The PDK used here is ASAP7 with modified .lib files: the timing, capacitance and power values were changed, while the .lef, .gds and wire RC files are unchanged. All results below are for the modified .lib, and differ from what the original PDK gives.

### config.mk
export PLATFORM = asap7
export DESIGN_NAME = sseg_digit_scanner
export DESIGN_NICKNAME = d
export VERILOG_FILES = /design/src/rtl/sseg_pkg.sv /design/src/rtl/sseg_slot_timer.sv /design/src/rtl/sseg_digit_scanner.sv
export SDC_FILE = /design/constraint.sdc
export NUM_CORES = 1
export LEC_CHECK = 0
export ABC_CLOCK_PERIOD_IN_PS = 370
export BC_NLDM_LIB_FILES = /design/modified/asap7sc7p5t_AO_RVT_FF_nldm_211120.lib /design/modified/asap7sc7p5t_INVBUF_RVT_FF_nldm_220122.lib /design/modified/asap7sc7p5t_OA_RVT_FF_nldm_211120.lib /design/modified/asap7sc7p5t_SIMPLE_RVT_FF_nldm_211120.lib /design/modified/asap7sc7p5t_SEQ_RVT_FF_nldm_220123.lib
export BUFFER_PORTS_ARGS = -buffer_cell BUFx2_ASAP7_75t_R
export CORE_MARGIN = 2
export CORE_UTILIZATION = 50
export CORNER = BC
export CTS_CLUSTER_DIAMETER = 40
export DETAILED_ROUTE_END_ITERATION = 7
export GPL_ROUTABILITY_DRIVEN = 0
export MAX_ROUTING_LAYER = M5
export PLACE_DENSITY = 0.74
export SLEW_MARGIN = 20
export SYNTH_ARGS = -nofsm -noshare
export SYNTH_HDL_FRONTEND = slang
export SYNTH_HIERARCHICAL = 1
export SYNTH_MINIMUM_KEEP_SIZE = 0
export SYNTH_SLANG_ARGS = --single-unit
export TNS_END_PERCENT = 30
### constraint.sdc
# times in ps, capacitances in fF
create_clock -name Clk -period 370 [get_ports Clk]
set_clock_uncertainty 10 [all_clocks]
set_input_delay 18.5 -clock Clk [delete_from_list [all_inputs] [get_ports Clk]]
set_output_delay 18.5 -clock Clk [all_outputs]
set_load 1 [all_outputs]
### src/rtl/sseg_pkg.sv
// Shared constants for the 7-segment digit scanner:
// FSM state encoding and anode drive-level helpers.
package sseg_pkg;

    localparam logic [1:0] ST_IDLE  = 2'd0;
    localparam logic [1:0] ST_BLANK = 2'd1;
    localparam logic [1:0] ST_SHOW  = 2'd2;

    // Pin level that switches a digit on / off for the given polarity.
    function automatic logic anode_on(input logic act_low);
        return !act_low;
    endfunction

    function automatic logic anode_off(input logic act_low);
        return act_low;
    endfunction

endpackage

### src/rtl/sseg_slot_timer.sv
// Digit slot timer: counts 0..REFRESH_DIV-1, then wraps.
// Ports: clk, rst (async high), clr (hold at 0),
//        blank_done (last dead-time cycle), slot_done (last slot cycle).
module sseg_slot_timer #(
    parameter int REFRESH_DIV  = 50000,
    parameter int BLANK_CYCLES = 500
) (
    input  logic clk,
    input  logic rst,
    input  logic clr,
    output logic blank_done,
    output logic slot_done
);

    localparam int CW = $clog2(REFRESH_DIV);

    logic [CW-1:0] cnt;

    always_ff @(posedge clk or posedge rst) begin
        if (rst) begin
            cnt <= '0;
        end else if (clr || slot_done) begin
            cnt <= '0;
        end else begin
            cnt <= cnt + 1'b1;
        end
    end

    assign blank_done = (cnt == CW'(BLANK_CYCLES - 1));
    assign slot_done  = (cnt == CW'(REFRESH_DIV - 1));

endmodule

### src/rtl/sseg_digit_scanner.sv
// Time-multiplexed scan controller for an N-digit 7-segment display.
// Ports: Clk, Reset (async high), En, Load, Value, DPIn, LZSupp in;
//        Hex, DP, Anode, FrameStart, Pending out (all registered).
module sseg_digit_scanner
    import sseg_pkg::*;
#(
    parameter int NUM_DIGITS       = 4,
    parameter int REFRESH_DIV      = 50000,
    parameter int BLANK_CYCLES     = 500,
    parameter int ANODE_ACTIVE_LOW = 1
) (
    input  logic                    Clk,
    input  logic                    Reset,
    input  logic                    En,
    input  logic                    Load,
    input  logic [4*NUM_DIGITS-1:0] Value,
    input  logic [NUM_DIGITS-1:0]   DPIn,
    input  logic                    LZSupp,
    output logic [3:0]              Hex,
    output logic                    DP,
    output logic [NUM_DIGITS-1:0]   Anode,
    output logic                    FrameStart,
    output logic                    Pending
);

    localparam int   N  = NUM_DIGITS;
    localparam int   IW = $clog2(N);
    localparam logic AL = (ANODE_ACTIVE_LOW != 0);

    localparam logic [N-1:0] A_OFF = {N{anode_off(AL)}};

    logic [1:0]    state;
    logic [IW-1:0] idx;
    logic [IW-1:0] nidx;
    logic [4*N-1:0] shadow_val, disp_val, cval;
    logic [N-1:0]   shadow_dp, disp_dp, cdp;
    logic [N-1:0]   supp;
    logic [N-1:0]   a_on;
    logic [3:0]     nxt_nib;
    logic           nxt_dp;
    logic           zero_above;
    logic           blank_done, slot_done;
    logic           last, enter_f0, nxt_blank, nxt_show, tmr_clr;

    sseg_slot_timer #(
        .REFRESH_DIV (REFRESH_DIV),
        .BLANK_CYCLES(BLANK_CYCLES)
    ) u_timer (
        .clk       (Clk),
        .rst       (Reset),
        .clr       (tmr_clr),
        .blank_done(blank_done),
        .slot_done (slot_done)
    );

    assign last      = (idx == IW'(N - 1));
    assign enter_f0  = En && ((state == ST_IDLE) ||
                       (state == ST_SHOW && slot_done && last));
    assign nxt_blank = En && state == ST_SHOW && slot_done && !last;
    assign nxt_show  = En && state == ST_BLANK && blank_done;
    assign tmr_clr   = !En || (state == ST_IDLE);
    assign nidx      = idx + 1'b1;

    // A Load on the commit edge bypasses the shadow.
    assign cval = Load ? Value : shadow_val;
    assign cdp  = Load ? DPIn  : shadow_dp;

    always_comb begin
        nxt_nib = disp_val[3:0];
        nxt_dp  = disp_dp[0];
        for (int i = 0; i < N; i++) begin
            if (IW'(i) == nidx) begin
                nxt_nib = disp_val[4*i +: 4];
                nxt_dp  = disp_dp[i];
            end
        end
    end

    // Digit i is dark when it and every digit above it are zero with no DP.
    always_comb begin
        supp       = '0;
        zero_above = LZSupp;
        for (int i = N - 1; i >= 1; i--) begin
            zero_above = zero_above &&
                         (disp_val[4*i +: 4] == 4'h0) && !disp_dp[i];
            supp[i]    = zero_above;
        end
    end

    always_comb begin
        a_on = A_OFF;
        for (int i = 0; i < N; i++) begin
            if (IW'(i) == idx && !supp[i]) begin
                a_on[i] = anode_on(AL);
            end
        end
    end

    always_ff @(posedge Clk or posedge Reset) begin
        if (Reset) begin
            state      <= ST_IDLE;
            idx        <= '0;
            shadow_val <= '0;
            shadow_dp  <= '0;
            disp_val   <= '0;
            disp_dp    <= '0;
            Pending    <= 1'b0;
            Hex        <= 4'h0;
            DP         <= 1'b0;
            FrameStart <= 1'b0;
            Anode      <= A_OFF;
        end else begin
            FrameStart <= enter_f0;
            if (Load) begin
                shadow_val <= Value;
                shadow_dp  <= DPIn;
            end
            if (enter_f0) begin
                disp_val <= cval;
                disp_dp  <= cdp;
                Pending  <= 1'b0;
            end else if (Load) begin
                Pending <= 1'b1;
            end
            if (!En) begin
                state <= ST_IDLE;
                idx   <= '0;
                Anode <= A_OFF;
            end else begin
                unique case (1'b1)
                    enter_f0: begin
                        state <= ST_BLANK;
                        idx   <= '0;
                        Hex   <= cval[3:0];
                        DP    <= cdp[0];
                        Anode <= A_OFF;
                    end
                    nxt_blank: begin
                        state <= ST_BLANK;
                        idx   <= nidx;
                        Hex   <= nxt_nib;
                        DP    <= nxt_dp;
                        Anode <= A_OFF;
                    end
                    nxt_show: begin
                        state <= ST_SHOW;
                        Anode <= a_on;
                    end
                    default: ;
                endcase
            end
        end
    end

endmodule

### asap7_excerpts/config.mk
# From asap7/config.mk (excerpt)
# The design's config.mk overrides what is set with ?=.
export DONT_USE_CELLS          = *x1p*_ASAP7* *xp*_ASAP7*
export DONT_USE_CELLS          += SDF* ICG*
export MIN_ROUTING_LAYER       ?= M2
export MIN_CLK_ROUTING_LAYER   ?= M4
export MAX_ROUTING_LAYER       ?= M7
### asap7_excerpts/tech.lef
# From asap7/lef/asap7_tech_1x_201209.lef (excerpt)
LAYER M2
  TYPE ROUTING ;
  DIRECTION HORIZONTAL ;
  WIDTH 0.018 ;
  PITCH 0.045 0.036 ;
END M2
LAYER M3
  TYPE ROUTING ;
  DIRECTION VERTICAL ;
  PITCH 0.036 ;
  WIDTH 0.018 ;
END M3
LAYER M4
  TYPE ROUTING ;
  DIRECTION HORIZONTAL ;
  PITCH 0.048 ;
  WIDTH 0.024 ;
END M4
LAYER M5
  TYPE ROUTING ;
  DIRECTION VERTICAL ;
  PITCH 0.048 ;
  WIDTH 0.024 ;
END M5
LAYER M6
  TYPE ROUTING ;
  DIRECTION HORIZONTAL ;
  PITCH 0.064 ;
  WIDTH 0.032 ;
END M6
LAYER M7
  TYPE ROUTING ;
  DIRECTION VERTICAL ;
  PITCH 0.064 ;
  WIDTH 0.032 ;
  TYPE ROUTING ;
  DIRECTION VERTICAL ;
END M7
# From asap7/lef/asap7sc7p5t_28_R_1x_220121a.lef (excerpt)
SITE asap7sc7p5t
  CLASS CORE ;
  SIZE 0.054 BY 0.270 ;
END asap7sc7p5t
### asap7_excerpts/setRC.tcl
# From asap7/setRC.tcl (excerpt)
# kohm/um and fF/um, for estimates until the routed wires are extracted.
set_layer_rc -layer M2 -resistance 4.62311E-02 -capacitance 1.84542E-01
set_layer_rc -layer M3 -resistance 3.63251E-02 -capacitance 1.53955E-01
set_layer_rc -layer M4 -resistance 2.03083E-02 -capacitance 1.89434E-01
set_layer_rc -layer M5 -resistance 1.93005E-02 -capacitance 1.71593E-01
set_layer_rc -layer M6 -resistance 1.18619E-02 -capacitance 1.76146E-01
set_layer_rc -layer M7 -resistance 1.25311E-02 -capacitance 1.47030E-01
set_wire_rc -signal -resistance 3.23151E-02 -capacitance 1.73323E-01
set_wire_rc -clock -resistance 5.13971E-02 -capacitance 1.44549E-01
### asap7_excerpts/modified/cells.lib
/* modified .lib: these are not the original PDK's values */
/* An excerpt, not the whole library; the values are the modified ones that the flow read. It holds,
   for a selection of cell families, the type with the most total area after synthesis of the first
   run. It also covers part of the worst setup path after layout of the first run. Delay tables are
   given for some arcs of that path, cut to the rows and columns near its slews and loads. The other
   tables are samples, cut to their first index points. All files have the units and conditions of
   the first. Everything else is left out. */
/* /design/modified/asap7sc7p5t_AO_RVT_FF_nldm_211120.lib (modified) */
library (asap7sc7p5t_AO_RVT_FF_nldm_211120) {
  delay_model : table_lookup;
  capacitive_load_unit (1,ff);
  leakage_power_unit : "1pW";
  time_unit : "1ps";
  voltage_unit : "1V";
  nom_voltage : 0.77;
  lu_table_template (delay_template_7x7_x1) {
    variable_1 : input_net_transition;
    variable_2 : total_output_net_capacitance;
  }
  power_lut_template (power_template_7x7_x1) {
    variable_1 : input_transition_time;
    variable_2 : total_output_net_capacitance;
  }
  cell (AO21x1_ASAP7_75t_R) {
    area : 0.08748;
    leakage_power () {
      value : 77.9143;
    }
    pin (Y) {
      direction : output;
      function : "(A1 * A2) + (B)";
      internal_power () {
        related_pin : "B";
        when : "(!A1 * !A2)";
        rise_power (power_template_7x7_x1) {
          index_1 ("5, 10, 20");
          index_2 ("0.72, 1.44");
          values ( \
            "0.0685097, 0.0717327", \
            "0.0652201, 0.0678722", \
            "0.063294, 0.0656981" \
          );
        }
      }
    }
    pin (A1) {
      direction : input;
      capacitance : 0.849411;
    }
    pin (A2) {
      direction : input;
      capacitance : 0.868817;
    }
    pin (B) {
      direction : input;
      capacitance : 0.869214;
    }
  }
  cell (AO31x2_ASAP7_75t_R) {
    area : 0.23328;
    pin (Y) {
      direction : output;
      function : "(A1 * A2 * A3) + (B)";
      timing () {
        related_pin : "A3";
        timing_sense : positive_unate;
        timing_type : combinational;
        cell_rise (delay_template_7x7_x1) {
          index_1 ("20, 40, 80");
          index_2 ("1.44, 2.88, 5.76");
          values ( \
            "22.8015, 26.0794, 31.7108", \
            "25.1043, 28.4375, 34.1343", \
            "28.6289, 32.0358, 37.8129" \
          );
        }
      }
    }
    pin (A1) {
      direction : input;
      capacitance : 1.69416;
    }
    pin (A2) {
      direction : input;
      capacitance : 1.58601;
    }
    pin (A3) {
      direction : input;
      capacitance : 1.57221;
    }
    pin (B) {
      direction : input;
      capacitance : 1.36448;
    }
  }
}
/* /design/modified/asap7sc7p5t_INVBUF_RVT_FF_nldm_220122.lib (modified) */
library (asap7sc7p5t_INVBUF_RVT_FF_nldm_211120) {
  lu_table_template (delay_template_7x7_x1) {
    variable_1 : input_net_transition;
    variable_2 : total_output_net_capacitance;
  }
  cell (BUFx3_ASAP7_75t_R) {
    area : 0.08748;
    leakage_power () {
      value : 210.049;
    }
    pin (Y) {
      direction : output;
      function : "A";
      timing () {
        related_pin : "A";
        timing_sense : positive_unate;
        timing_type : combinational;
        cell_fall (delay_template_7x7_x1) {
          index_1 ("80, 160, 320");
          index_2 ("11.52, 23.04");
          values ( \
            "31.7664, 39.491", \
            "39.8535, 47.625", \
            "51.5722, 59.6531" \
          );
        }
      }
    }
    pin (A) {
      direction : input;
      capacitance : 0.839151;
    }
  }
  cell (INVx1_ASAP7_75t_R) {
    area : 0.04374;
    leakage_power () {
      value : 40.4441;
    }
    pin (Y) {
      direction : output;
      function : "!A";
      timing () {
        related_pin : "A";
        timing_sense : negative_unate;
        timing_type : combinational;
        cell_rise (delay_template_7x7_x1) {
          index_1 ("10, 20");
          index_2 ("2.88, 5.76, 11.52");
          values ( \
            "11.4553, 18.3709, 32.0952", \
            "14.6276, 21.5469, 35.2276" \
          );
        }
      }
    }
    pin (A) {
      direction : input;
      capacitance : 0.834134;
    }
  }
}
/* /design/modified/asap7sc7p5t_OA_RVT_FF_nldm_211120.lib (modified) */
library (asap7sc7p5t_OA_RVT_FF_nldm_211120) {
  lu_table_template (delay_template_7x7_x1) {
    variable_1 : input_net_transition;
    variable_2 : total_output_net_capacitance;
  }
  power_lut_template (power_template_7x7_x1) {
    variable_1 : input_transition_time;
    variable_2 : total_output_net_capacitance;
  }
  cell (OA21x2_ASAP7_75t_R) {
    area : 0.10206;
    leakage_power () {
      value : 190.613;
    }
    pin (Y) {
      direction : output;
      function : "(A1 * B) + (A2 * B)";
      timing () {
        related_pin : "A1";
        timing_sense : positive_unate;
        timing_type : combinational;
        cell_fall (delay_template_7x7_x1) {
          index_1 ("20, 40, 80");
          index_2 ("1.44, 2.88");
          values ( \
            "19.6471, 22.0457", \
            "23.019, 25.4955", \
            "28.1403, 30.7502" \
          );
        }
      }
      internal_power () {
        related_pin : "B";
        when : "(!A1 * A2)";
        rise_power (power_template_7x7_x1) {
          index_1 ("5, 10");
          index_2 ("1.44, 2.88");
          values ( \
            "0.145926, 0.152679", \
            "0.141961, 0.148266" \
          );
        }
      }
    }
    pin (A1) {
      direction : input;
      capacitance : 0.69256;
    }
    pin (A2) {
      direction : input;
      capacitance : 0.726309;
    }
    pin (B) {
      direction : input;
      capacitance : 0.71268;
    }
  }
}
/* /design/modified/asap7sc7p5t_SIMPLE_RVT_FF_nldm_211120.lib (modified) */
library (asap7sc7p5t_SIMPLE_RVT_FF_nldm_250407) {
  lu_table_template (delay_template_7x7) {
    variable_1 : input_net_transition;
    variable_2 : total_output_net_capacitance;
  }
  cell (AND2x2_ASAP7_75t_R) {
    area : 0.08748;
    cell_leakage_power : 115.151;
    leakage_power () {
      value : 115.151;
    }
    pin (Y) {
      direction : output;
      function : "(A * B)";
      timing () {
        related_pin : "A";
        timing_sense : positive_unate;
        timing_type : combinational;
        cell_rise (delay_template_7x7) {
          index_1 ("5, 10, 20");
          index_2 ("1.44, 2.88");
          values ( \
            "14.0734, 16.4832", \
            "15.0128, 17.4203", \
            "16.6892, 19.1095" \
          );
        }
      }
    }
    pin (A) {
      direction : input;
      capacitance : 0.786083;
    }
    pin (B) {
      direction : input;
      capacitance : 0.802045;
    }
  }
  cell (NAND2x1_ASAP7_75t_R) {
    area : 0.08748;
    cell_leakage_power : 113.916;
    leakage_power () {
      value : 113.916;
    }
    pin (Y) {
      direction : output;
      function : "(!A) + (!B)";
    }
    pin (A) {
      direction : input;
      capacitance : 1.38109;
    }
    pin (B) {
      direction : input;
      capacitance : 1.3831;
    }
  }
  cell (NAND2x2_ASAP7_75t_R) {
    area : 0.1458;
    pin (Y) {
      direction : output;
      function : "(!A) + (!B)";
      timing () {
        related_pin : "B";
        timing_sense : negative_unate;
        timing_type : combinational;
        cell_fall (delay_template_7x7) {
          index_1 ("20, 40");
          index_2 ("11.52, 23.04, 46.08");
          values ( \
            "31.8817, 50.408, 87.2765", \
            "40.3816, 60.1692, 97.1134" \
          );
        }
      }
    }
    pin (A) {
      direction : input;
      capacitance : 2.68684;
    }
    pin (B) {
      direction : input;
      capacitance : 2.84385;
    }
  }
  cell (NOR2x1_ASAP7_75t_R) {
    area : 0.08748;
    cell_leakage_power : 66.057;
    leakage_power () {
      value : 66.057;
    }
    pin (Y) {
      direction : output;
      function : "(!A * !B)";
      timing () {
        related_pin : "A";
        timing_sense : negative_unate;
        timing_type : combinational;
        cell_rise (delay_template_7x7) {
          index_1 ("5, 10");
          index_2 ("0.72, 1.44");
          values ( \
            "7.41358, 9.47765", \
            "8.74522, 10.8752" \
          );
        }
      }
    }
    pin (A) {
      direction : input;
      capacitance : 1.30733;
    }
    pin (B) {
      direction : input;
      capacitance : 1.32503;
    }
  }
  cell (OR3x1_ASAP7_75t_R) {
    area : 0.08748;
    cell_leakage_power : 117.947;
    leakage_power () {
      value : 117.947;
    }
    pin (Y) {
      direction : output;
      function : "(A) + (B) + (C)";
      timing () {
        related_pin : "B";
        timing_sense : positive_unate;
        timing_type : combinational;
        cell_fall (delay_template_7x7) {
          index_1 ("10, 20, 40");
          index_2 ("0.72, 1.44");
          values ( \
            "20.4775, 23.0609", \
            "22.6995, 25.2808", \
            "26.2474, 28.9136" \
          );
        }
      }
    }
    pin (A) {
      direction : input;
      capacitance : 0.647158;
    }
    pin (B) {
      direction : input;
      capacitance : 0.607055;
    }
    pin (C) {
      direction : input;
      capacitance : 0.639805;
    }
  }
  cell (TIEHIx1_ASAP7_75t_R) {
    area : 0.04374;
    cell_leakage_power : 1.20214;
    leakage_power () {
      value : 1.20214;
    }
    pin (H) {
      direction : output;
      function : "1";
    }
  }
  cell (XOR2x2_ASAP7_75t_R) {
    area : 0.16038;
    cell_leakage_power : 253.929;
    leakage_power () {
      value : 253.929;
    }
    pin (Y) {
      direction : output;
      function : "(A * !B) + (!A * B)";
      timing () {
        related_pin : "A";
        timing_sense : non_unate;
        timing_type : combinational;
        cell_rise (delay_template_7x7) {
          index_1 ("5, 10, 20");
          index_2 ("1.44, 2.88");
          values ( \
            "19.7156, 21.9221", \
            "20.9679, 23.178", \
            "23.1459, 25.3578" \
          );
        }
      }
    }
    pin (A) {
      direction : input;
      capacitance : 1.36428;
    }
    pin (B) {
      direction : input;
      capacitance : 1.48198;
    }
  }
}
/* /design/modified/asap7sc7p5t_SEQ_RVT_FF_nldm_220123.lib (modified) */
library (asap7sc7p5t_SEQ_RVT_FF_nldm_220123) {
  lu_table_template (delay_template_7x7) {
    variable_1 : input_net_transition;
    variable_2 : total_output_net_capacitance;
  }
  power_lut_template (passive_power_template_7x1) {
    variable_1 : input_transition_time;
  }
  cell (DFFASRHQNx1_ASAP7_75t_R) {
    area : 0.37908;
    leakage_power () {
      value : 181.137;
    }
    pin (QN) {
      direction : output;
      function : "IQN";
      timing () {
        related_pin : "CLK";
        timing_sense : non_unate;
        timing_type : rising_edge;
        cell_fall (delay_template_7x7) {
          index_1 ("10, 20, 40");
          index_2 ("2.88, 5.76, 11.52, 23.04");
          values ( \
            "56.0216, 67.1929, 85.2137, 117.356", \
            "59.275, 70.4468, 88.4645, 120.601", \
            "64.0746, 75.2555, 93.2842, 125.46" \
          );
        }
      }
    }
    pin (CLK) {
      direction : input;
      capacitance : 0.523278;
      internal_power () {
        when : "(!D * !RESETN * !SETN * !QN)";
        rise_power (passive_power_template_7x1) {
          index_1 ("5, 10");
          values ( \
            "0.230805, 0.227465" \
          );
        }
      }
    }
    pin (D) {
      direction : input;
      capacitance : 0.648366;
    }
    pin (RESETN) {
      direction : input;
      capacitance : 0.835025;
    }
    pin (SETN) {
      direction : input;
      capacitance : 1.21104;
    }
    ff (IQN,IQNN) {
      clear : "!SETN";
      clocked_on : "CLK";
      next_state : "!D";
      preset : "!RESETN";
    }
  }
}
Results with the modified .lib:
# The excerpt's cells in the synthesized netlist of the first run
# lib_cell n total_area_um2
set synth_cells_by_type {}
lappend synth_cells_by_type {DFFASRHQNx1 71 26.915}
lappend synth_cells_by_type {AO21x1 39 3.412}
lappend synth_cells_by_type {OA21x2 25 2.552}
lappend synth_cells_by_type {INVx1 43 1.881}
lappend synth_cells_by_type {NAND2x1 19 1.662}
lappend synth_cells_by_type {AND2x2 16 1.400}
lappend synth_cells_by_type {NOR2x1 15 1.312}
lappend synth_cells_by_type {OR3x1 11 0.962}
lappend synth_cells_by_type {BUFx3 7 0.612}
lappend synth_cells_by_type {XOR2x2 2 0.321}
lappend synth_cells_by_type {AO31x2 1 0.233}
lappend synth_cells_by_type {NAND2x2 1 0.146}
lappend synth_cells_by_type {TIEHIx1 2 0.087}
lappend synth_cells_by_type {{types not in the excerpt (21)} 89 10.031}
lappend synth_cells_by_type {{all cells} 341 51.526}

# Worst setup path after layout of the first run, arc by arc
# With extracted wires. A load is pins plus wire; the timer also models wire resistance, so a delay can differ from the table's value at that load.
dict set report layout_path_start {
  path_type {flip-flop to flip-flop}
  launch_clk_at_ps 40.6
}
# lib_cell pins edges input_wire_delay_ps input_transition_ps load_cap_fF cell_delay_ps
set layout_arcs {}
lappend layout_arcs {DFFASRHQNx1 {CLK -> QN} {rise -> fall} 0.0 22.8 5.92 71.4}
lappend layout_arcs {OR4x2 {C -> Y} {fall -> fall} 0.3 49.1 10.74 54.4}
lappend layout_arcs {OR3x1 {B -> Y} {fall -> fall} 0.8 38.8 0.91 26.7}
lappend layout_arcs {INVx1 {A -> Y} {fall -> rise} 0.1 10.2 6.69 20.3}
lappend layout_arcs {AO31x2 {A3 -> Y} {rise -> rise} 0.4 39.3 3.78 30.0}
lappend layout_arcs {NAND2x2 {B -> Y} {rise -> fall} 0.2 23.5 16.92 40.7}
lappend layout_arcs {BUFx3 {A -> Y} {fall -> fall} 3.0 83.4 13.87 31.0}
lappend layout_arcs {OA21x2 {A1 -> Y} {fall -> fall} 5.6 31.0 0.68 20.2}
dict set report layout_path_end {
  t_arrival_ps 345.9
  required_time_ps 398.1
  path_slack_ps 52.2
}

Results with the modified .lib:
==> impl.org, run 1 <==
** Hold path
- Worst hold path type :: input port to register
- Worst hold start :: En
- Counting instances, the worst hold path has a depth of 4.

** Placed design
- Post-DP Area :: a little under 60 sq um
- Summed over all nets, the half-perimeter wirelength after detailed placement is between 600 and 700 um.
- Buffers placed on the I/O ports in this run total 35.
- Timing analysis after detailed placement gives a worst setup slack of 60.6 ps.

** Setup path
- Crit path to :: disp_val[13]
- The worst register-to-register path has a depth of 7.
- Origin of the worst setup path :: u_timer/cnt[0]
- Startpoint kind of the worst setup timing path :: register
- Data on the critical path is required at its endpoint by approximately 400 ps.
- Ordered cell list for the critical path :: OR4x2 > OR3x1 > INVx1 > AO31x2 > NAND2x2 > BUFx3 > OA21x2
- Setup slack on the worst reg-to-reg path comes out at 52 ps.
- In this design, the stage delay of the slowest critical-path cell is about 70 ps.
- End of the worst register-to-register path :: disp_val[13]
- Worst-path fanout max :: 16
- Endpoint arrival time on the critical path :: 346 ps
- Worst path slowest cell :: DFFASRHQNx1
- The worst setup path is of the register to register kind.
- Launching point of the worst reg2reg path :: u_timer/cnt[0]
- Type of element capturing the critical path :: register

** Clock network
- Sink Count :: 71
- Clock transition time at the flip-flop clock pins of the worst setup and hold paths :: 24 ps
- CTS tree :: done
- For the worst-skew pair, the clock arrives at the later sink with an insertion delay of 41 ps.
- The H-tree generated during clock tree synthesis spans 3 levels.
- Buffers inserted during clock tree synthesis total 9.
- Clock Tree Root :: BUFx2
- Hold buffer count at CTS :: 61
- Gates resized, CTS repair :: 0
- Postcts setup bufs :: 0
- Clock tree buffer depth :: 2

** Route
- Amount of wire on M4 after detailed routing :: between 90 and 100 um
- Remaining antenna violation count after routing :: 0
- Detailed Routing Iterations Pass 1 :: 4
- In this run, the number of DRC markers left after iteration 0 of detailed routing was 167.
- The routed layout has 3,714 vias.
- Wire segments on M3 add up to approximately 450 um in the final route.
- Final routed wirelength across all metal layers :: just under 1000 um
- Vias per std cell :: 6.38
- DR WL/cell :: 1.67 um
- Remaining DRCs :: 0
- M2 Wirelength :: 379 um

** STA
- Slew Limit Headroom :: 0.519
- Summed over all failing endpoints, the final setup total negative slack is 0 ps.
- Post-layout min period :: 318 ps
- Max-slew violation total from the final report :: 0
- Setup repair after global routing missed its margin :: no
- In the finished design, the share of the clock period the worst path needs comes to 0.859.
- Final hold violation count :: 0
- Final Setup Violations :: 0
- After layout, the worst setup slack is 52.2 ps.
- Worst-Margin Slew :: 154 ps
- Based on the critical path, the design can be clocked at up to 3150 MHz.

** Logic synthesis
- Post-synthesis instance area :: 51.5 sq um
- Distinct cell type count of the synthesized netlist :: 34
- The largest total area in the synthesized netlist belongs to DFFASRHQNx1.
- Synth Warn # :: 33
- The share of synthesized area in the top cell type comes to 0.522.
- Top area cells in the synthesized netlist :: DFFASRHQNx1, AO21x1, OA21x2
- Of the synthesized area, sequential elements account for 0.522.
- After technology mapping, the gate count stands at 341.
- The average instance in the mapped netlist occupies 0.151 sq um.
- Post-synthesis sequential element count :: 71

** GRT
- Across every metal layer, demand over resource in global routing totals 0.0803.
- The first global-routing pass estimated 1610 um of wire.
- Entering global routing, the biggest net connects 42 pins.
- Via count of the first global-routing pass :: 3,342
- For this run the aggregate overflow at the end of global routing stands at 0.

** Power
- Post-layout total power :: 0.000448 W
- Power Density :: 7040 nW/um^2
- Across the VDD grid, the largest voltage drop is 2.52 mV.
- For this design the static power due to leakage is 36.6 nW.

** Finish
- Fillers :: 496
- Antenna diode instance count :: 0
- Fraction of layout instances using a drive strength above 1 :: 0.372
- Once layout is done, the placed cells without fillers occupy approximately 64 sq um.
- After the last flow step, the layout net total stands at approximately 530.
- The area growth from synthesis to layout is 23.6%.
- Core occupancy in the finished layout :: 0.631

** Die
- Width of the die :: around 14 um
- For this configuration, the core starts out at a cell density of 0.511.
- The die is 14.2 um tall.
- After floorplanning, the core was divided into 37 placement rows.
- Boundary Pins :: 36
- In this run the standard cell core region covers 101 sq um.
- The die covers approximately 200 sq um.

** Run
- Across the run, the number of max-cap violations was 0.

** Status
- Run status :: completed
-- how the worst min path moves through the flow --
stage and end:
2_1_floorplan u_timer/cnt[0], 3_3_place_gp u_timer/cnt[3], 3_5_place_dp u_timer/cnt[3], 4_1_cts idx[1]
5_1_grt idx[0], 6_report idx[1]
-- final cells by class --
type | instances | area [sq um] | area share
flip-flops and latches | 71 | 26.9 | 0.423
inverters | 46 | 2.10 | 0.0330
repair buffers | 100 | 7.35 | 0.115
clock inverters | 6 | 0.467 | 0.00733
well taps | 74 | 2.16 | 0.0339
multi-input cells | 204 | 20.7 | 0.326
tie cells | 71 | 3.11 | 0.0488
clock buffers | 10 | 0.831 | 0.0131
-- where the power goes --
part | internal [W] | switching (W)
Sequential | 0.000170 | 0.0000219
Clock | 0.0000379 | 0.000115
Combinational | 0.0000423 | 0.0000605
Total | 0.000250 | 0.000198
-- registers in the layout (all words and copies together), names as in the netlist --
register,cells
idx,2
FrameStart,1
shadow_dp,4
Pending,1
Hex,4
disp_val,16
state,2
shadow_val,16
u_timer/cnt,16
disp_dp,4
DP,1
Anode,4
-- cells in the final DEF (no fill, tap or decap), drive strengths merged, types with 5 or more instances in the layout --
cell         n
AOI221       5
AND3        21
AOI21        5
INV         52
OA211        5
OR2          5
OR4          9
OAI21        8
AO222        5
DFFASRHQN   71
AND2        16
TIEHI       71
NOR2        15
OA21        25
AND4         5
BUF        110
NAND2       20
OR3         12
AO21        39
-- kinds of logic after synthesis --
logic type                count (synthesis)  share of synthesized area
buffers and inverters                    64                     0.0733
AOI/OAI and AO/OA                        94                      0.202
and+or+nand+nor                         108                      0.194
other                                     2                    0.00170
DFF                                      71                      0.522
xor gates and xnor gates                  2                    0.00623
-- routing by layer --
layer	share of wire	GRT usage
M4	0.10	0.0185
M5	0.040	0.0263
M7	0	-
M2	0.39	0.145
M6	0	-
M3	0.47	0.114
-- cell usage after synthesis --
cell type    number
AND2x2           16
AND3x1           15
AND3x2            6
AND4x1            5
AND5x1            3
AO21x1           39
AO222x2           5
AO31x2            1
AOI21x1           5
AOI221x1          5
BUFx2             7
BUFx3             7
BUFx4f            1
BUFx6f            3
DFFASRHQNx1      71
INVx1            43
INVx2             2
INVx5             1
NAND2x1          19
NAND2x2           1
NOR2x1           15
OA211x2           5
OA21x2           25
OA31x2            1
OAI21x1           8
OR2x2             4
OR2x4             1
OR3x1            11
OR3x2             1
OR4x1             7
OR4x2             2
OR5x1             2
TIEHIx1           2
XOR2x2            2
-- metrics by stage --
stage | cells | hold slack (ps)
finish | 582 | 2.27
global route | 582 | 0.335
floorplan | 410 | 10.3
CTS | 582 | 0.392
detailed placement | 505 | 26.1
global placement | 505 | 25.3
-- critical path, delay by kind of cell (launching register included) --
kind | cells | cell delay (ps)
compound gates | 2 | 50
buf+inv | 2 | 51
flops | 1 | 71
simple gates | 3 | 122
No activity file was read; power rests on OpenSTA's default activity.
==> run 2: changes to the inputs <==
--- a/config.mk
+++ b/config.mk
@@ -15,7 +15,7 @@
 export DETAILED_ROUTE_END_ITERATION = 7
 export GPL_ROUTABILITY_DRIVEN = 0
 export MAX_ROUTING_LAYER = M5
-export PLACE_DENSITY = 0.74
+export PLACE_DENSITY = 0.71
 export SLEW_MARGIN = 20
 export SYNTH_ARGS = -nofsm -noshare
 export SYNTH_HDL_FRONTEND = slang
Results with the modified .lib:
==> run 2 against run 1 <==
  * Global-route usage increased by 0.082 points
  * Combinational power about the same
  * Critical path depth did not move
  * Cell count shrank 0.17%
  * Hold slack better by 0.16 ps
  * Non-clock buffer count shrank 1
  * Via count shrank 2.9%
  * Clock-buffer cell count is 4 higher
  * Sequential power hardly changed
  * Fmax is 1.0% higher
  * Register-to-register slack better by 3 ps
  * Sequential cell count stayed put
  * Critical endpoint is now disp_val[6]
  * Largest cell class unchanged
==> impl.org, run 2 (same netlist as run 1, synthesis figures left out) <==
** Placed design
- Post-DP Area :: 57.8 sq um (was 57.9 sq um)
- The half-perimeter wire length of the detailed placement result is 687 um (was 680 um).
- Total of buffers placed on input and output ports :: 35 (unchanged)

** GRT
- The overflow left after global routing came to 0 (unchanged).
- The maximum number of pins on one net before global-route repair came to 42 (unchanged).
- Global-route wire length before repair :: 1630 um (was 1610 um)
- Via count of the first global-routing pass :: 3,337 (was 3,342)
- The total routing resource utilization after global routing came to 0.0811 (was 0.0803).

** Finish
- Leading registers by flop count: disp_val (16), shadow_val (16), u_timer/cnt (16) (unchanged).
- Antenna diode instance count :: 0 (unchanged)
- Most frequent cells in the layout: BUFx2, DFFASRHQNx1, TIEHIx1 (unchanged).
- Fillers :: 522 (was 496)
- Most common cell after layout, fill and taps aside :: BUFx2 (unchanged)
- The layout-stage area growth over the synthesis result came to 24.5% (was 23.6%).
- Final Net Count :: 527 (was 528)
- The combined area of the multi-input logic cells was 20.7 sq um (unchanged).
- Sequential cell area in the final layout :: 26.9 sq um (unchanged)
- Fraction of layout instances using a drive strength above 1 :: 0.371 (was 0.372)
- Post-route design area :: 64.2 sq um (was 63.7 sq um)

** Clock network
- The number of setup buffers added after CTS was 0 (unchanged).
- Hold buffer count at CTS :: 60 (was 61)
- The clock transition at the registers of the reported paths came to 23 ps (was 24 ps).
- The clock tree from TritonCTS is done (unchanged).
- The post-cts gate resize count is 0 (unchanged).
- The clock latency on the worst-skew pair came to 41 ps (about the same).
- The depth of the CTS H-tree is 3 (unchanged).
- Clock Tree Root :: BUFx2 (unchanged)
- Clock tree buffer depth :: 2 (unchanged)
- The number of clock sinks is 71 (unchanged).
- The total CTS buffers came to 9 (unchanged).

** STA
- The final critical delay including setup and external delays was 315 ps (was 318 ps).
- The maximum achievable frequency came to 3180 MHz (was 3150 MHz).
- The normalized max-slew margin is 0.519 (about the same).
- Final Setup Violations :: 0 (unchanged)
- Crit share post-route :: 0.850 (was 0.859)
- The setup total negative slack came to 0 ps (unchanged).
- Worst-Margin Slew :: 154 ps (about the same)
- Setup repair after global routing missed its margin :: no (unchanged)
- Max-slew violation total from the final report :: 0 (unchanged)
- Final hold violation count :: 0 (unchanged)

** Route
- The DRC violations left was 0 (unchanged).
- Remaining antenna violation count after routing :: 0 (unchanged)
- The initial DRC count came to 112 (was 167).
- The per-cell via count in the routed design came to 6.21 (was 6.38).
- DR WL/cell :: 1.67 um (about the same)
- The number of detailed-route iterations in the first pass came to 2 (was 4).
- The aggregate routed wire length came to 969 um (was 970 um).
- The number of vias in the routed layout was 3,606 (was 3,714).

** Run
- Max Cap Viol :: 0 (unchanged)

** Die
- The horizontal die dimension was 14.2 um (unchanged).
- CORE AREA :: 101 sq um (unchanged)
- The initial core utilization was 0.511 (unchanged).
- The I/O pin count is 36 (unchanged).
- Die H :: 14.2 um (unchanged)
- The die area came to 200 sq um (unchanged).
- Std-Cell Rows :: 37 (unchanged)

** Hold path
- Endpoint with the worst hold slack :: state[0] (was idx[1])
- The launch instance of the worst min-delay path is En (unchanged).
- Worst hold path type :: input port to register (unchanged)
- Worst hold stages :: 4 (unchanged)

** Setup path
- End of the worst register-to-register path :: disp_val[6] (was disp_val[13])
- The required arrival time at the worst endpoint came to 398 ps (about the same).
- The biggest fanout along the worst timing path was 16 (unchanged).
- Depth of the worst register-to-register path :: 7 (unchanged)
- The endpoint type of the worst setup path is a register (unchanged).
- The category of the critical setup timing path is register to register (unchanged).
- The type of origin of the critical path is a register (unchanged).
- The launch instance of the worst register-to-register path is u_timer/cnt[0] (unchanged).
- Endpoint arrival time on the critical path :: 342 ps (was 346 ps)
- Setup slack of the most critical reg-to-reg path :: 55 ps (was 52 ps)

** Power
- Largest voltage drop on the vdd net :: 2.90 mV (was 2.52 mV)
- Power Density :: 7580 nW/um^2 (was 7040 nW/um^2)
- The leakage power is 37.4 nW (was 36.6 nW).

** Status
- Run status :: completed (unchanged)
==> run 2: metal layers <==
layer | wire length [um] | GRT usage
M6 | 0 | -
M4 | 85 | 0.0213
M2 | 395 | 0.152
M5 | 27 | 0.0200
M7 | 0 | -
M3 | 461 | 0.113
==> run 2: power breakdown <==
part	total [W]	internal, W	switching, W
clock network	0.000192	0.0000796	0.000112
registers	0.000192	0.000170	0.0000218
logic	0.000103	0.0000422	0.0000604
total	0.000486	0.000292	0.000194
==> run 2: final cells by class <==
class | instances | share of cell area
repair buffers | 99 | 0.113
flip-flops and latches | 71 | 0.420
multi-input cells | 204 | 0.323
well taps | 74 | 0.0336
inverters | 46 | 0.0327
clock buffers | 14 | 0.0268
clock inverters | 2 | 0.00227
tie cells | 71 | 0.0484
==> run 2: through the flow <==
step	worst slack, ps	total power (W)	utilization	std cells	hold slack [ps]
2_1_floorplan	88.1	0.000269	-	410	10.3
3_3_place_gp	66.1	0.000284	0.573	504	25.3
3_5_place_dp	62.1	0.000285	0.573	504	26.2
4_1_cts	57.3	0.000488	0.635	580	0.0379
5_1_grt	47.3	0.000506	0.636	581	1.02
6_report	55.5	0.000486	0.636	581	2.43
==> run 2: critical path, stage by stage, from the launching register on <==
cell	delay, ps
DFFASRHQNx1	71
OR4x2	54
OR3x1	27
INVx1	20
AO31x2	30
NAND2x2	41
BUFx3	31
OA21x2	21
==> run 2: how the worst max path moves through the flow <==
stage                        start     endpoint  slack [ps]  depth (start not counted)
floorplan           u_timer/cnt[0]   disp_dp[0]          88                          8
global placement    u_timer/cnt[0]  disp_val[6]          66                          7
detailed placement  u_timer/cnt[0]  disp_val[6]          62                          7
CTS                 u_timer/cnt[0]  disp_val[6]          57                          7
global route        u_timer/cnt[0]  disp_val[6]          47                          7
finish              u_timer/cnt[0]  disp_val[6]          55                          7
==> run 3: changes to the inputs <==
--- a/config.mk
+++ b/config.mk
@@ -5,6 +5,7 @@
 export SDC_FILE = /design/constraint.sdc
 export NUM_CORES = 1
 export LEC_CHECK = 0
+export ABC_AREA = 1
 export ABC_CLOCK_PERIOD_IN_PS = 370
 export BC_NLDM_LIB_FILES = /design/modified/asap7sc7p5t_AO_RVT_FF_nldm_211120.lib /design/modified/asap7sc7p5t_INVBUF_RVT_FF_nldm_220122.lib /design/modified/asap7sc7p5t_OA_RVT_FF_nldm_211120.lib /design/modified/asap7sc7p5t_SIMPLE_RVT_FF_nldm_211120.lib /design/modified/asap7sc7p5t_SEQ_RVT_FF_nldm_220123.lib
 export BUFFER_PORTS_ARGS = -buffer_cell BUFx2_ASAP7_75t_R
@@ -15,7 +16,7 @@
 export DETAILED_ROUTE_END_ITERATION = 7
 export GPL_ROUTABILITY_DRIVEN = 0
 export MAX_ROUTING_LAYER = M5
-export PLACE_DENSITY = 0.71
+export PLACE_DENSITY = 0.7
 export SLEW_MARGIN = 20
 export SYNTH_ARGS = -nofsm -noshare
 export SYNTH_HDL_FRONTEND = slang
Results with the modified .lib:
==> run 3 against run 2 <==
  * Critical path depth grew 4
  * Clock power shrank 18%
  * Synthesized cell count grew 25%
  * Register-to-register slack is essentially flat
  * Non-clock buffer count shrank 27
  * Worst setup slack lost 1.5 ps
  * Via count grew 3.5%
  * Wire length grew 1.4%
  * Utilization shrank 2.7 points
  * Sequential cell count is the same
  * First-iteration DRC count shrank 6.3%
  * Fmax shrank 0.47%
  * Critical path type unchanged
  * Critical endpoint is now disp_val[3]
==> impl.org, run 3 <==
** Route
- DR WL/cell :: 1.52 um (was 1.67 um)
- The number of nets with antenna violations after routing is 0 (unchanged).
- Final routed wirelength across all metal layers :: 983 um (was 969 um)
- Detailed Routing Iterations Pass 1 :: 4 (was 2)
- Vias per std cell :: 5.76 (was 6.21)
- Number of design-rule violations left by the first detailed-router iteration :: 105 (was 112)
- Remaining DRCs :: 0 (unchanged)
- Routed vias :: 3,732 (was 3,606)

** Finish
- The number of antenna diodes is 0 (unchanged).
- The final net count was 590 (was 527).
- The combined area of the multi-input logic cells came to 25.3 sq um (was 20.7 sq um).
- Sequential cell area in the final layout :: 26.9 sq um (unchanged)
- Leading registers by flop count :: disp_val (16), shadow_val (16), u_timer/cnt (16) (unchanged)
- Most frequent cells in the layout: INVx1, DFFASRHQNx1, TIEHIx1 (was BUFx2, DFFASRHQNx1, TIEHIx1).
- Most common cell after layout, fill and taps aside :: INVx1 (was BUFx2)
- Post-route design area :: 68.6 sq um (was 64.2 sq um)
- Fillers :: 622 (was 522)
- Area overhead of the layout relative to synthesis :: 18.4% (was 24.5%)
- Core occupancy in the finished layout :: 0.609 (was 0.636)
- Fraction of layout instances using a drive strength above 1 :: 0.323 (was 0.371)

** Die
- The I/O pin count came to 36 (unchanged).
- The die area was 218 sq um (was 200 sq um).
- Die H :: 14.8 um (was 14.2 um)
- CORE AREA :: 113 sq um (was 101 sq um)
- The horizontal die dimension is 14.8 um (was 14.2 um).
- Initial standard-cell utilization of the core :: 0.514 (was 0.511)
- Std-Cell Rows :: 39 (was 37)

** STA
- Crit share post-route :: 0.854 (was 0.850)
- Slew Limit Headroom :: 0.483 (was 0.519)
- Final hold violation count :: 0 (unchanged)
- Final Setup Violations :: 0 (unchanged)
- The maximum achievable frequency was 3160 MHz (was 3180 MHz).
- Setup TNS Final :: 0 ps (unchanged)
- Post-layout min period :: 316 ps (was 315 ps)
- The final count of pins violating max slew is 0 (unchanged).
- Setup repair after global routing missed its margin: no (unchanged).
- The transition time at the pin with the least slew margin was 165 ps (was 154 ps).
- The minimum setup slack in the final design came to 54.0 ps (was 55.5 ps).

** GRT
- Global-route wire length before repair :: 1640 um (was 1630 um)
- The via count of the first global-routing pass came to 3,450 (was 3,337).
- The overflow left after global routing came to 0 (unchanged).
- Largest net degree at the start of global routing :: 42 (unchanged)
- Total track usage :: 0.0753 (was 0.0811)

** Power
- The clock network fraction of total power came to 0.319 (was 0.394).
- The cell-internal power was 0.000272 W (was 0.000292 W).
- The switching share of power was 0.447 (was 0.399).
- Power share of the combinational group :: 0.267 (was 0.211)
- Switching power :: 0.000220 W (was 0.000194 W)
- The fraction of power consumed by sequential logic is 0.414 (was 0.395).
- The power per unit of standard cell area came to 7180 nW/um^2 (was 7580 nW/um^2).
- Leakage power :: 41.8 nW (was 37.4 nW)
- Largest voltage drop on the vdd net :: 3.65 mV (was 2.90 mV)

** Setup path
- The arrival time reported for the critical path endpoint was 340 ps (was 342 ps).
- Setup CP Type :: register to register (unchanged)
- The type of origin of the critical path was a register (unchanged).
- The biggest fanout along the worst timing path came to 19 (was 16).
- Setup slack of the most critical reg-to-reg path :: 54 ps (was 55 ps)
- Type of element capturing the critical path :: register (unchanged)
- The required arrival time at the worst endpoint came to 394 ps (was 398 ps).

** Logic synthesis
- Post-synthesis sequential element count :: 71 (unchanged)
- The mean instance size in the synthesized netlist was 0.136 sq um (was 0.151 sq um).
- Sequential area share after synthesis :: 0.465 (was 0.522)
- Synth cell count leaders: INVx1, DFFASRHQNx1, NOR2x1 (was DFFASRHQNx1, INVx1, AO21x1).
- Distinct cell type count of the synthesized netlist :: 32 (was 34)
- Dominant cell type by area after synthesis :: DFFASRHQNx1 (unchanged)
- Share of async-settable or async-resettable flops after synthesis :: 1.00 (unchanged)
- Cell with the most instances after synthesis :: INVx1 (was DFFASRHQNx1)
- Synth Warn # :: 33 (unchanged)
- Top area cells in the synthesized netlist :: DFFASRHQNx1, NOR2x1, INVx1 (was DFFASRHQNx1, AO21x1, OA21x2)
- The count of mapped cells out of synthesis came to 426 (was 341).
- Area share of the largest cell type after synthesis :: 0.465 (was 0.522)
- The commonest register cell after synthesis was DFFASRHQNx1 (unchanged).
- Post-synthesis instance area :: 57.9 sq um (was 51.5 sq um)

** Clock network
- Number of levels in the clock H-tree :: 3 (unchanged)
- The clock latency on the worst-skew pair was 40 ps (was 41 ps).
- The clock root buffer is BUFx4 (was BUFx2).
- The clock transition at the registers of the reported paths came to 15 ps (was 23 ps).
- The maximum buffer depth of the clock tree was 2 (unchanged).
- The clock tree from TritonCTS is done (unchanged).
- The number of clock sinks came to 71 (unchanged).
- The total CTS buffers came to 9 (unchanged).
- The number of setup buffers added after CTS was 0 (unchanged).

** Status
- Run status: completed (unchanged).

** Run
- The max capacitance violation total came to 0 (unchanged).

** Placed design
- Total of buffers placed on input and output ports :: 35 (unchanged)
- The post-place setup slack came to 61.5 ps (was 62.1 ps).
- Post-DP Area :: 64.9 sq um (was 57.8 sq um)
- Placed wire-length estimate after detailed placement :: 742 um (was 687 um)

** Hold path
- The classification of the worst-slack hold path is input port to register (unchanged).
==> run 3: power by group through the flow <==
stage | clock [W] | combinational [W] | sequential (W)
2_1_floorplan | 0 | 0.000107 | 0.000205
3_5_place_dp | 0 | 0.000125 | 0.000208
6_report | 0.000157 | 0.000131 | 0.000204
4_1_cts | 0.000159 | 0.000132 | 0.000204
5_1_grt | 0.000168 | 0.000141 | 0.000206
3_3_place_gp | 0 | 0.000123 | 0.000208
==> run 3: kinds of logic (layout without fill, tap and decap cells) <==
kind of cell,Yosys count,in the layout,share of synthesized area
xor gates and xnor gates,15,15,0.0415
DFF,71,71,0.465
buffers and inverters,109,184,0.0962
other,2,71,0.00151
AOI/OAI and AO/OA,84,84,0.154
and+or+nand+nor,145,145,0.242
==> run 3: layer usage <==
layer | wire length, um | up-vias | track usage
M1 | - | 1503 | -
M2 | 435 | 2051 | 0.147
M3 | 442 | 153 | 0.101
M4 | 71 | 25 | 0.0192
M5 | 34 | 0 | 0.0180
M6 | 0 | 0 | -
M7 | 0 | - | -
==> run 3: critical path, stage by stage (launching register included) <==
cell	delay, ps
DFFASRHQNx1	65
NOR2x2	26
AND2x4	24
NAND2x2	20
NOR2x1	17
AND2x4	18
INVx2	7
OAI21x1	19
NAND2x2	22
BUFx3	28
NOR2x1	20
AO21x1	25
==> run 3: final timing paths <==
check | start | depth (start not counted) | end
min in group asynchronous | Reset | 4 | u_timer/cnt[8]
setup / recovery | u_timer/cnt[0] | 11 | disp_val[3]
hold / removal | Value[14] | 5 | shadow_val[14]
max in group asynchronous | Reset | 5 | disp_val[14]
hold reg to reg | Anode[0] | 2 | Anode[0]
setup reg to reg | u_timer/cnt[0] | 11 | disp_val[3]
==> run 3: metrics by stage <==
| step | total power, W | hold slack (ps) | instances |
|---|---|---|---|
| final | 0.000493 | 1.19 | 648 |
| after global routing | 0.000514 | 0.966 | 648 |
| after CTS | 0.000495 | 0.247 | 648 |
| after detailed placement | 0.000332 | 24.4 | 600 |
| after global placement | 0.000331 | 24.2 | 600 |
| after floorplan | 0.000312 | 10.3 | 495 |
==> run 3: area by class of cell <==
type                    instances  share of cell area
clock buffers                  12              0.0166
well taps                      78              0.0332
tie cells                      71              0.0453
flip-flops and latches         71               0.392
inverters                      96              0.0619
multi-input cells             244               0.369
repair buffers                 72              0.0776
clock inverters                 4             0.00361
==> run 3: what timing repair did <==
action,4_1_cts,5_1_grt
endpoints found under the setup margin,0,0
endpoints found under the hold margin,57,0
gates resized for setup,0,0
hold buffers,32,0
